## config.mk

```make
export PLATFORM = ihp-sg13g2
export DESIGN_NAME = writeback_stage
export DESIGN_NICKNAME = d
export VERILOG_FILES = /design/src/rtl/writeback_stage.sv
export SDC_FILE = /design/constraint.sdc
export NUM_CORES = 1
export LEC_CHECK = 0
export BUFFER_PORTS_ARGS = -buffer_cell sg13g2_buf_2
export CAP_MARGIN = 20
export CORE_MARGIN = 20
export CORE_UTILIZATION = 40
export DETAILED_ROUTE_END_ITERATION = 12
export SYNTH_ARGS = -nofsm -noshare
export SYNTH_HDL_FRONTEND = slang
export SYNTH_SLANG_ARGS = --single-unit
```

## constraint.sdc

```tcl
create_clock -name clk -period 1.28 [get_ports clk]
set_clock_uncertainty 0.05 [all_clocks]
set_input_delay 0 -clock clk [delete_from_list [all_inputs] [get_ports clk]]
set_output_delay 0 -clock clk [all_outputs]
set_load 0.01 [all_outputs]
```

## src/rtl/writeback_stage.sv

```systemverilog
// Final RISC-V pipeline stage: 2-entry skid buffer, load extension, writeback source select
// and register-file write port. Define WB_INSTRET_EN to add the 64-bit instret counter/port.
module writeback_stage #(
  parameter int DEPTH = 2,
  parameter int XLEN  = 32
) (
  input  logic            clk,
  input  logic            rst,
  input  logic [31:0]     IR,
  input  logic [XLEN-1:0] RD,
  input  logic [XLEN-1:0] A,
  input  logic [XLEN-1:0] PC,
  input  logic [4:0]      AM,
  input  logic            v_in,
  input  logic            stall,
  output logic            r_out,
  output logic            wb_en,
  output logic [4:0]      wb_addr,
  output logic [XLEN-1:0] wb_data,
  output logic            v_out
`ifdef WB_INSTRET_EN
  ,
  output logic [63:0]     instret
`endif
);

  typedef enum logic [6:0] {
    OPC_LOAD   = 7'b0000011,
    OPC_OP_IMM = 7'b0010011,
    OPC_AUIPC  = 7'b0010111,
    OPC_OP     = 7'b0110011,
    OPC_LUI    = 7'b0110111,
    OPC_JALR   = 7'b1100111,
    OPC_JAL    = 7'b1101111
  } opcode_e;

  // Only the decode fields of IR are kept; the rest of the word is irrelevant at writeback.
  typedef struct packed {
    logic [6:0]      opcode;
    logic [2:0]      funct3;
    logic [XLEN-1:0] rd;
    logic [XLEN-1:0] a;
    logic [XLEN-1:0] pc;
    logic [4:0]      am;
  } entry_t;

  typedef struct packed {
    logic            write;
    logic [XLEN-1:0] data;
  } wb_src_t;

  function automatic wb_src_t wb_source(input entry_t e);
    wb_src_t s;
    s.write = 1'b0;
    s.data  = '0;
    case (e.opcode)
      OPC_LOAD: begin
        s.write = 1'b1;
        case (e.funct3)
          3'b000:  s.data = {{(XLEN-8){e.rd[7]}}, e.rd[7:0]};
          3'b001:  s.data = {{(XLEN-16){e.rd[15]}}, e.rd[15:0]};
          3'b010:  s.data = e.rd;
          3'b100:  s.data = {{(XLEN-8){1'b0}}, e.rd[7:0]};
          3'b101:  s.data = {{(XLEN-16){1'b0}}, e.rd[15:0]};
          default: s.write = 1'b0;
        endcase
      end
      OPC_JAL, OPC_JALR: begin
        s.write = 1'b1;
        s.data  = e.pc + XLEN'(4);
      end
      OPC_OP, OPC_OP_IMM, OPC_LUI, OPC_AUIPC: begin
        s.write = 1'b1;
        s.data  = e.a;
      end
      default: s.write = 1'b0;
    endcase
    return s;
  endfunction

  entry_t     buf0, buf1;   // buf0 is always the head
  entry_t     in_entry;
  wb_src_t    head_src;
  logic [1:0] occ, occ_next, occ_after_pop;
  logic       accept, retire;
  logic       unused_ir_bits;

  assign unused_ir_bits = ^{IR[31:15], IR[11:7]};

  assign in_entry = '{opcode: IR[6:0], funct3: IR[14:12], rd: RD, a: A, pc: PC, am: AM};

  // Retire looks at pre-edge occupancy, so an entry accepted into an empty buffer waits a cycle.
  assign accept        = v_in & r_out;
  assign retire        = ~stall & (occ != 2'd0);
  assign occ_after_pop = occ - {1'b0, retire};
  assign occ_next      = occ_after_pop + {1'b0, accept};
  assign head_src      = wb_source(buf0);

  // NOTE: non-blocking assignments for every registered signal so all flops sample pre-edge values.
  always_ff @(posedge clk or posedge rst) begin
    if (rst) begin
      occ     <= 2'd0;
      r_out   <= 1'b1;
      wb_en   <= 1'b0;
      wb_addr <= '0;
      wb_data <= '0;
      v_out   <= 1'b0;
    end else begin
      occ   <= occ_next;
      // Dropping ready at one entry under stall leaves room for the accept already in flight.
      r_out <= (occ_next == 2'd0) | ((occ_next == 2'd1) & ~stall);
      if (retire) begin
        v_out   <= 1'b1;
        wb_en   <= head_src.write & (buf0.am != 5'd0);
        wb_addr <= buf0.am;
        wb_data <= head_src.data;
      end else begin
        v_out <= 1'b0;
        wb_en <= 1'b0;
      end
    end
  end

  // NOTE: the buffer storage has no reset; occupancy alone says which slots are meaningful.
  always_ff @(posedge clk) begin
    if (accept && (occ_after_pop == 2'd0)) begin
      buf0 <= in_entry;
    end else if (retire) begin
      buf0 <= buf1;
    end
    if (accept && (occ_after_pop == 2'd1)) begin
      buf1 <= in_entry;
    end
  end

`ifdef WB_INSTRET_EN
  always_ff @(posedge clk or posedge rst) begin
    if (rst) begin
      instret <= 64'd0;
    end else if (retire) begin
      instret <= instret + 64'd1;
    end
  end
`endif

`ifndef SYNTHESIS
  a_no_overflow_accept: assert property (@(posedge clk) disable iff (rst)
    !(v_in && r_out && (occ == 2'd2)));

  a_occ_within_depth: assert property (@(posedge clk) disable iff (rst)
    int'(occ) <= DEPTH);
`endif

endmodule
```

==> qor.yml, run 1 <==
cts_tree: "done"
vias_per_cell: 5.58
clk_path_buf_depth: 3
synthTopCellsByArea: "dfrbpq_1 (56%), mux2_1 (26%), o21ai_1 (2.0%)"
sw_frac_of_total: 0.228
ys_seq_elements: 264
routabilityCongestion: 0.534
finalSetupViolCount: 0
synth_top_area_frac: 0.557
n_fill_cell: 2953
die_x_um: 281
clockPowerShare: 0.208
p_leak_nw: 1840
period_share: 0.992
synth_most_common_cell: "mux2_1"
ios: 177
rsz0062_at_grt: "yes"
synth.yosys.seq_area_share: 0.557
wirelength_mm: 50.1
synth_cell_type_count: 32
ff_latch_area_sq_mm: 0.0130
synth_warnings: 1
diodes: 0
slew_violations: 0
die_y_um: 281
stdcell_area_sq_mm: 0.0321
initialDrtViolationCount: 401
grt_pass1_vias: 10500
dp_hpwl_mm: 39.8
grt_pass1_wl_mm: 76.0
ys.flop_type: "dfrbpq_1"
stdcell_count: 1702
cts_max_level: 3
dr.pass1.iters: 4
critPathArrivalTime_ns: 1.40
cts_buffers: 42
clkLatencyLatePin_ns: 0.31
pwr-share-comb: 0.283
multi_input_area_sq_mm: 0.00958
ys_top_cells_by_count: "mux2_1 (333), dfrbpq_1 (264), o21ai_1 (50), nand2_1 (43), buf_2 (41)"
metal3_length_mm: 23.0
path_max_fanout: 4
power_density_mw_per_mm2: 1140
yosys.area.top_type: "dfrbpq_1"
synth.cell_area_sq_mm: 0.0232
p_seq_frac: 0.509
grt_max_degree: 9
max_freq_mhz: 788
dieArea_sq_mm: 0.0789
synth_area_per_cell_sq_um: 22.4
cp-start-kind: "register"
wl_per_cell_um: 29.4
drv_cap: 0
num_rows: 63
drive_gt1_frac: 0.210
nets: 1834
port_buffers: 154
path_class: "reg2reg"
p_int_mw: 28.1
clock-root-buffer: "buf_8"
topRoutingLayerUsed: "Metal4"
crit_required_ns: 1.41
wl_metal4_mm: 1.26
drv_fanout: 0
post-route-drc-count: 0
status: "complete, no violations"
end_kind: "register"
vias: 9490
nWellTaps: 0
wl_metal2_mm: 25.9
hold_path.class: "in2reg"
placed_cells: 1521
syn_to_final_growth_pct: 38.1
grt.total_usage: 0.0831
ir_worst_vdd_v: 0.0171
cts_sinks: 264
overflow: 0
synthCells: 1035
fp.coreArea_sq_mm: 0.0573
finalHoldViolCount: 0
dpl_cell_area_sq_mm: 0.0278
final.min_clock_period_ns: 1.27
ant_nets: 0
antenna_found_initial: 0
relSlewSlack: 0.909
initial_utilization: 0.405
worst_slew_pin_slew_ns: 0.228
clkTransAtPathRegs_ns: 0.03
switching_power_mw: 8.29
-- power groups by stage --
| stage | Sequential [mW] | Clock [mW] | Combinational [mW] |
|---|---|---|---|
| final | 18.5 | 7.56 | 10.3 |
| after global routing | 18.9 | 7.94 | 11.2 |
| after CTS | 18.6 | 7.63 | 10.2 |
| after detailed placement | 18.6 | 0 | 9.85 |
| after global placement | 18.5 | 0 | 9.68 |
| after floorplan | 17.9 | 0 | 6.80 |
-- kinds of logic (layout without fill, tap and decap cells) --
family,count (synthesis),count (layout),synth area share
multiplexers,333,333,0.260
other,1,222,0.000313
XOR/XNOR,19,19,0.0119
AO/OA/AOI/OAI,120,120,0.0547
AND/OR/NAND/NOR,198,198,0.0794
flip-flops,264,264,0.557
buffers and inverters,100,546,0.0362
-- metal layers --
layer	GRT usage	vias to the layer above
Metal5	0	-
Metal4	0.00234	0
Metal3	0.138	133
Metal2	0.198	4282
Metal1	-	5075
-- cell usage in the layout (no fill, tap or decap) --
| master | n |
|---|---|
| a21o_1 | 12 |
| a21oi_1 | 19 |
| a21oi_2 | 5 |
| a221oi_1 | 21 |
| a22oi_1 | 13 |
| and2_1 | 15 |
| and3_1 | 6 |
| and4_1 | 6 |
| and4_2 | 1 |
| buf_1 | 99 |
| buf_16 | 42 |
| buf_2 | 207 |
| buf_4 | 16 |
| buf_8 | 52 |
| dfrbpq_1 | 253 |
| dfrbpq_2 | 11 |
| dlygate4sd3_1 | 114 |
| inv_1 | 13 |
| inv_2 | 3 |
| mux2_1 | 333 |
| nand2_1 | 43 |
| nand2b_1 | 12 |
| nand3_1 | 34 |
| nand3b_1 | 1 |
| nand4_1 | 21 |
| nor2_1 | 11 |
| nor2_2 | 7 |
| nor2b_1 | 5 |
| nor2b_2 | 1 |
| nor3_1 | 11 |
| nor3_2 | 8 |
| nor4_1 | 3 |
| nor4_2 | 4 |
| o21ai_1 | 50 |
| or2_1 | 1 |
| or3_1 | 8 |
| tiehi | 222 |
| xnor2_1 | 13 |
| xor2_1 | 6 |
-- metrics by stage --
step	power, mW	hold WS (ns)	worst slack [ns]	util	setup TNS, ns
2_1_floorplan	24.7	0.0456	0.0608	-	0
3_3_place_gp	28.2	0.125	-0.000341	0.485	-0.000892
3_5_place_dp	28.5	0.128	-0.0348	0.485	-0.0728
4_1_cts	36.4	0.169	-0.0229	0.553	-0.0299
5_1_grt	38.1	0.164	-0.0653	0.560	-0.505
6_report	36.4	0.197	0.0108	0.560	0
-- state kept, by name, indices dropped and copies added (netlist names) --
signal and flops:
buf1 111, wb_data 32, buf0 111, wb_en 1
r_out 1, v_out 1, occ 2, wb_addr 5
-- critical path, cell delays in order, from the launching register on --
cell and delay (ns):
dfrbpq_2 0.20, nand3_1 0.18, buf_1 0.12, nor3_1 0.12, buf_2 0.12, nand3_1 0.07, buf_2 0.11, or3_1 0.13
nand3_1 0.05
-- worst paths after layout --
path	startpoint	end	slack (ns)	cells after the start
worst min register to register	wb_data[10]	wb_data[10]	0.25	2
max in group asynchronous	rst	wb_data[5]	0.59	5
worst max register to register	buf0[18]	wb_data[30]	0.01	8
worst min-delay path	RD[0]	buf0[69]	0.20	4
min in group asynchronous	rst	occ[0]	0.35	4
worst max-delay path	buf0[18]	wb_data[30]	0.01	8
-- layout make-up --
cell class / count / area share
Clock buffer: 49 / 0.0632
Timing Repair Buffer: 481 / 0.181
Inverter: 16 / 0.00289
Multi-Input combinational cell: 670 / 0.299
Tie cell: 222 / 0.0503
Sequential cell: 264 / 0.404
-- what timing repair did --
action                                  CTS  global route
setup buffers                             3            16
endpoints found under the setup margin   35           142
pin swaps                                 3            39
hold buffers                            114             0
gates resized for setup                   3            61
endpoints found under the hold margin   228             0
No activity file was read; power rests on OpenSTA's default activity.
==> run 2: changes to the inputs <==
BUFFER_PORTS_ARGS = -buffer_cell sg13g2_buf_4   (was -buffer_cell sg13g2_buf_2)
==> run 2 against run 1 <==
Net effect:
- cell area is 1.8% higher
- critical path depth is 2 lower
- first-iteration DRC count is 9.5% lower
- largest power group unchanged
- global-route usage is 0.11 points lower
- critical path type unchanged
- clock-buffer cell count stayed put
- core utilization is 0.99 points higher
- sequential power hardly changed
- die area stayed put
==> qor.yml, run 2 (synthesis results as in run 1) <==
stdcell_count: 1675  # -1.6%
wl_metal4_um: 683  # -46%
slew_violations: 0  # unchanged
overflow: 0  # unchanged
p_seq_frac: 0.508  # about the same
metal3_length_mm: 23.0  # about the same
drive_gt1_frac: 0.198  # -0.0121
ant_nets: 0  # unchanged
final_common_cell: "mux2_1"
crit_end: "wb_data[15]"
antenna_found_initial: 0  # unchanged
nets: 1807  # -1.5%
worst_hold_slack_ns: 0.0304  # -0.167 ns
max_freq_mhz: 795  # +0.91%
routabilityCongestion: 0.532  # -0.24%
crit_start: "buf0[18]"
cp_slowest_cell: "dfrbpq_1"
r2r-start: "buf0[18]"
ir_worst_vdd_v: 0.0153  # -10%
die_y_um: 281  # unchanged
grt_busiest_layer: "Metal2"
grtUsagemetal4: 0.0000543  # -0.00228
relSlewSlack: 0.901  # -0.00754
ios: 177  # unchanged
dr.pass1.iters: 4  # unchanged
cts_max_level: 3  # unchanged
p_int_mw: 28.3  # +0.86%
wl_per_cell_um: 29.7  # +0.96%
clkTransAtPathRegs_ns: 0.03  # about the same
wl_metal2_mm: 26.1  # +0.91%
ff2ff_path_depth: 6  # -2
p_leak_nw: 1840  # -0.17%
finalHoldViolCount: 0  # unchanged
clockPowerShare: 0.207  # about the same
clock-root-buffer: "buf_8"
cts_sinks: 264  # unchanged
clkLatencyLatePin_ns: 0.31  # about the same
cp-start-kind: "register"
die_x_um: 281  # unchanged
cts_buffers: 42  # unchanged
path_class: "reg2reg"
crit_required_ns: 1.41  # about the same
critPathMaxStageDelay_ns: 0.24  # +0.04 ns
regToRegSetupSlack_ns: 0.02  # about the same
path_max_fanout: 4  # unchanged
vias_per_cell: 5.57  # -0.17%
vias: 9324  # -1.7%
pwr-share-comb: 0.285  # +0.002
port_buffers: 154  # unchanged
rsz0062_at_grt: "yes"
placed_cells: 1505  # -1.1%
grtUsagemetal3: 0.139  # +0.000467
drv_cap: 0  # unchanged
final_cell_mix: "mux2_1 (333), dfrbpq_1 (256), tiehi (222), buf_4 (169), dlygate4sd3_1 (113)"
reg_top3: "buf0 (111), buf1 (111), wb_data (32)"
final.min_clock_period_ns: 1.26  # -0.0114 ns
initial_utilization: 0.405  # unchanged
use_metal2: 0.195  # -0.00326
clk_path_buf_depth: 3  # unchanged
dp_hpwl_mm: 39.6  # -0.41%
post-route-drc-count: 0  # unchanged
nWellTaps: 0  # unchanged
drv_fanout: 0  # unchanged
crit_path_cell_trace: "nand3_1 > buf_1 > nor4_1 > xor2_1 > a221oi_1 > a21oi_1"
period_share: 0.983  # -0.00894
switching_power_mw: 8.28  # -0.17%
grt_max_degree: 9  # unchanged
fp.coreArea_sq_mm: 0.0573  # unchanged
end_kind: "register"
num_rows: 63  # unchanged
critPathArrivalTime_ns: 1.39  # about the same
syn_to_final_growth_pct: 40.6
grt_pass1_vias: 10300  # -2.3%
r2r-end: "wb_data[15]"
cts_tree: "done"
status: "complete, no violations"
worst_slew_pin_slew_ns: 0.247  # +0.0189 ns
dieArea_sq_mm: 0.0789  # unchanged
sw_frac_of_total: 0.226  # -0.00180
hold_path.class: "in2reg"
initialDrtViolationCount: 363  # -9.5%
wirelength_mm: 49.8  # -0.64%
grt.total_usage: 0.0820  # -0.00109
power_density_mw_per_mm2: 1120  # -1.1%
diodes: 0  # unchanged
grt_pass1_wl_mm: 75.0  # -1.4%
finalSetupViolCount: 0  # unchanged
[run 2: changes by cell type in the layout (fill, tap and decap cells not counted), moves of 4 or more]
cell     change
buf_4      +153
a21oi_1      +4
buf_2      -170
buf_1       -15
buf_8        +8
a21oi_2      -4
[run 2: what timing repair did]
action / CTS / global route
pin swaps: 1 / 23
hold buffers: 113 / 0
endpoints found under the hold margin: 227 / 0
endpoints found under the setup margin: 12 / 137
resized for setup: 5 / 52
setup buffers: 3 / 5
[run 2: layout make-up]
type	count	area, sq um
clock buffer	49	2030
multi-input combinational	670	9500
fill	2853	24600
tie	222	1610
timing repair buffer	454	6450
inverter	16	90.7
sequential	264	12900
[run 2: per-stage QoR]
step / TNS, ns / total power [mW] / worst slack [ns] / util / cell area (sq um)
floorplan: 0 / 24.7 / 0.0608 / - / 24800
CTS: -0.00857 / 36.6 / -0.00482 / 0.565 / 32400
global route: -0.366 / 38.2 / -0.0542 / 0.570 / 32600
global placement: -0.0941 / 28.5 / -0.0405 / 0.496 / 28400
detailed placement: -0.258 / 28.7 / -0.0777 / 0.496 / 28400
finish: 0 / 36.6 / 0.0222 / 0.570 / 32600
[run 2: worst max-delay path: cells and delay by family (launching register included)]
family          cells  cell delay (ns)
buf+inv             1             0.11
flops               1             0.24
simple gates        2             0.33
compound gates      2             0.27
xor+xnor            1             0.13
[run 2: worst min path at each step]
stage	startpoint	to	slack, ns	cells after the start
finish	v_in	occ[0]	0.03	4
global route	v_in	occ[0]	0.006	4
CTS	v_in	occ[0]	0.01	4
detailed placement	RD[4]	buf0[73]	0.12	3
global placement	PC[24]	buf0[29]	0.12	3
floorplan	PC[24]	buf0[29]	0.05	2
[run 2: power groups by stage]
stage,clock network (mW),registers [mW],logic (mW)
after floorplan,0,17.9,6.80
after global placement,0,18.6,9.84
after detailed placement,0,18.7,10.0
after CTS,7.63,18.7,10.3
after global routing,7.94,19.0,11.3
final,7.57,18.6,10.4
[run 2: routing by layer]
layer | vias up | part of all wire
Metal5 | - | 0
Metal4 | 0 | 0.014
Metal3 | 102 | 0.46
Metal2 | 4191 | 0.52
Metal1 | 5031 | -
==> run 3: changes to the inputs <==
ABC_AREA = 1   (was default)
==> run 3 against run 2 <==
Net effect:
- the flow now finishes with violations (negative setup slack)
- non-clock buffer count is 76 higher
- die area is 3.5% lower
- global-route usage rose by 0.26 points
- fmax is 38% lower
- clock-buffer cell count is the same
- power down 0.74%
- first-iteration DRC count grew 57%
- core utilization grew 4.6 points
- via count is 13% higher
- final cell count increased by 18%
- routed wire length is 0.90% higher
- critical path type unchanged
- highest routed layer unchanged
==> qor.yml, run 3 <==
synth.cell_area_sq_mm: 0.0223  # -4.1%
critical-path-top-delay-family: "simple AND/OR/NAND/NOR gates"
clkTransAtPathRegs_ns: 0.03  # about the same
ff_latch_area_sq_mm: 0.0129  # about the same
ys_seq_elements: 264  # unchanged
n_fill_cell: 2662  # -6.7%
grt.total_usage: 0.0846  # +0.00264
path_max_fanout: 7  # +3
switching_power_mw: 8.82  # +6.5%
ir_worst_vdd_v: 0.0215  # +40%
totalPowerFinal_mw: 36.3  # -0.74%
routabilityCongestion: 0.503  # -5.5%
clk_path_buf_depth: 3  # unchanged
cts_tree: "done"
p_int_mw: 27.5  # -2.9%
critPathMaxStageDelay_ns: 0.18  # -0.06 ns
ant_nets: 0  # unchanged
clock-root-buffer: "buf_8"
cp_common_cell: "nor3_2"
post-route-drc-count: 0  # unchanged
initialDrtViolationCount: 570  # +57%
die_x_um: 276  # -1.8%
regToRegSetupSlack_ns: -0.76  # -0.78 ns
drive_gt1_frac: 0.220  # +0.0227
synth_area_per_cell_sq_um: 17.7  # -21%
period_share: 1.59  # +0.610
status: "finished, violations left"
antenna_found_initial: 0  # unchanged
critPathArrivalTime_ns: 2.17  # +0.78 ns
p_seq_frac: 0.495  # -0.013
synth_warnings: 1  # unchanged
wl_per_cell_um: 25.5  # -14%
num_rows: 61  # -3.2%
synthCells: 1258  # +22%
final.min_clock_period_ns: 2.04  # +0.781 ns
vias_per_cell: 5.33  # -4.3%
drv_fanout: 0  # unchanged
drv_cap: 0  # unchanged
dr.pass1.iters: 5  # +1
grt_max_degree: 9  # unchanged
fin_util: 0.616  # +0.0462
critical_path_buf_inv_count: 2  # +1
dp_hpwl_mm: 38.4  # -3.0%
diodes: 0  # unchanged
ios: 177  # unchanged
yosys.area.top_type: "dfrbpq_1"
cts_max_level: 3  # unchanged
ys.flop_type: "dfrbpq_1"
nWellTaps: 0  # unchanged
nets: 2102  # +16%
crit_required_ns: 1.41  # about the same
synth_cell_type_count: 27  # -16%
grt_pass1_wl_mm: 76.4  # +1.8%
layout_setup_ws_ns: -0.759  # -0.781 ns
path_class: "reg2reg"
synth_top_area_frac: 0.581  # +0.0237
synth.yosys.seq_area_share: 0.581  # +0.0237
rsz0062_at_grt: "yes"
synthTopCellsByArea: "dfrbpq_1 (58%), mux2_1 (7.3%), nand3_1 (5.0%)"
cts_sinks: 264  # unchanged
pwr-share-comb: 0.297  # +0.012
fp.coreArea_sq_mm: 0.0543  # -5.1%
crit_path_cell_trace: "nand2_2 > nor3_2 > nand4_1 > nor3_2 > nand4_1 > nor3_2 > nand4_1 > buf_2 > nor3_2 > nand4_1 > nor3_2 > buf_8 > nand2_1 > nand2_1 > nand3_1 > a21oi_2"
ys_top_cells_by_count: "dfrbpq_1 (264), inv_1 (147), nand3_1 (123), o21ai_1 (122), a21oi_1 (116)"
port_buffers: 154  # unchanged
power_density_mw_per_mm2: 1090  # -3.2%
wirelength_mm: 50.2  # +0.90%
violations: "negative setup slack"
multi_input_area_sq_mm: 0.00814  # -14%
grt_pass1_vias: 11200  # +9.1%
post-place-ws_ns: -0.773  # -0.695 ns
syn_to_final_growth_pct: 50.3
cts_buffers: 42  # unchanged
worst_slew_pin_slew_ns: 0.256  # +0.00865 ns
max_freq_mhz: 490  # -38%
vias: 10500  # +13%
cp-start-kind: "register"
relSlewSlack: 0.898  # -0.00345
reg_top3: "buf0 (111), buf1 (111), wb_data (32)"
initial_utilization: 0.410  # +0.00442
end_kind: "register"
sw_frac_of_total: 0.243  # +0.0165
cp_slowest_cell: "dfrbpq_2"
die_y_um: 276  # -1.8%
finalHoldViolCount: 0  # unchanged
overflow: 0  # unchanged
clkLatencyLatePin_ns: 0.31  # about the same
final_common_cell: "dfrbpq_1"
slew_violations: 0  # unchanged
dieArea_sq_mm: 0.0761  # -3.5%
clockPowerShare: 0.208  # about the same
p_leak_nw: 1610  # -12%
final_cell_mix: "dfrbpq_1 (260), tiehi (222), buf_4 (177), inv_1 (134), buf_1 (129)"
finalSetupViolCount: 19  # +19
synth_most_common_cell: "dfrbpq_1"
fin_setup_tns_ns: -9.50  # -9.50 ns
hold_path.class: "in2async"
run 3: cell types whose count changed after synthesis, moves of 14 or more:
cell	delta
a22oi_1	+14
mux2_1	-243
nand4_1	-15
nand3_1	+89
buf_2	-41
buf_1	+50
inv_1	+131
and3_1	+53
nand2_1	+27
a21oi_1	+92
nor2_1	+60
and2_1	-15
o21ai_1	+72
run 3: cell type report:
cell class / instances / area share
Sequential cell: 264 / 0.387
Multi-Input combinational cell: 755 / 0.243
Timing Repair Buffer: 530 / 0.236
Clock buffer: 49 / 0.0606
Tie cell: 222 / 0.0481
Inverter: 150 / 0.0256
run 3: power groups by stage:
| stage | clock network [mW] | registers, mW | logic (mW) |
|---|---|---|---|
| after global placement | 0 | 18.0 | 8.99 |
| after CTS | 7.63 | 18.0 | 9.88 |
| after global routing | 7.93 | 18.3 | 11.9 |
| after detailed placement | 0 | 18.1 | 9.21 |
| final | 7.56 | 18.0 | 10.8 |
| after floorplan | 0 | 17.8 | 5.16 |
run 3: stage by stage:
stage | hold WS [ns] | std cells | cell area (sq um)
after floorplan | 0.0641 | 1479 | 23900
after global placement | 0.134 | 1779 | 28000
after detailed placement | 0.137 | 1783 | 28000
after CTS | 0.0598 | 1951 | 32300
after global routing | 0.0625 | 1970 | 33500
final | 0.0718 | 1970 | 33500
run 3: final timing paths:
check	cells after the start	from	endpoint
max	16	buf0[8]	wb_data[30]
min	2	rst	wb_data[15]
max reg2reg	16	buf0[8]	wb_data[30]
min reg2reg	2	buf1[105]	buf1[105]
max in group asynchronous	3	rst	wb_data[26]
min in group clk	4	IR[1]	buf1[105]
run 3: timing repair:
item                                    in CTS  in global routing
endpoints found under the setup margin     182                231
resized for setup                           57                145
pin swaps                                    4                 23
setup buffers                                7                 20
hold buffers                               113                  0
gates cloned                                 0                  0
endpoints found under the hold margin      226                  0
run 3: cell families (layout without fill, tap and decap cells):
family	Yosys count	in the layout	synth area share
buffers and inverters	238	729	0.0667
and+or+nand+nor	377	377	0.154
AOI/OAI and AO/OA	287	287	0.124
DFF	264	264	0.581
muxes	90	90	0.0733
other	1	222	0.000326
xor gates and xnor gates	1	1	0.000652
run 3: metal layers:
layer / vias up / track usage / wire length (um)
Metal2: 4623 / 0.202 / 26300
Metal5: - / 0 / 0
Metal3: 152 / 0.142 / 23100
Metal4: 0 / 0 / 869
Metal1: 5724 / - / -
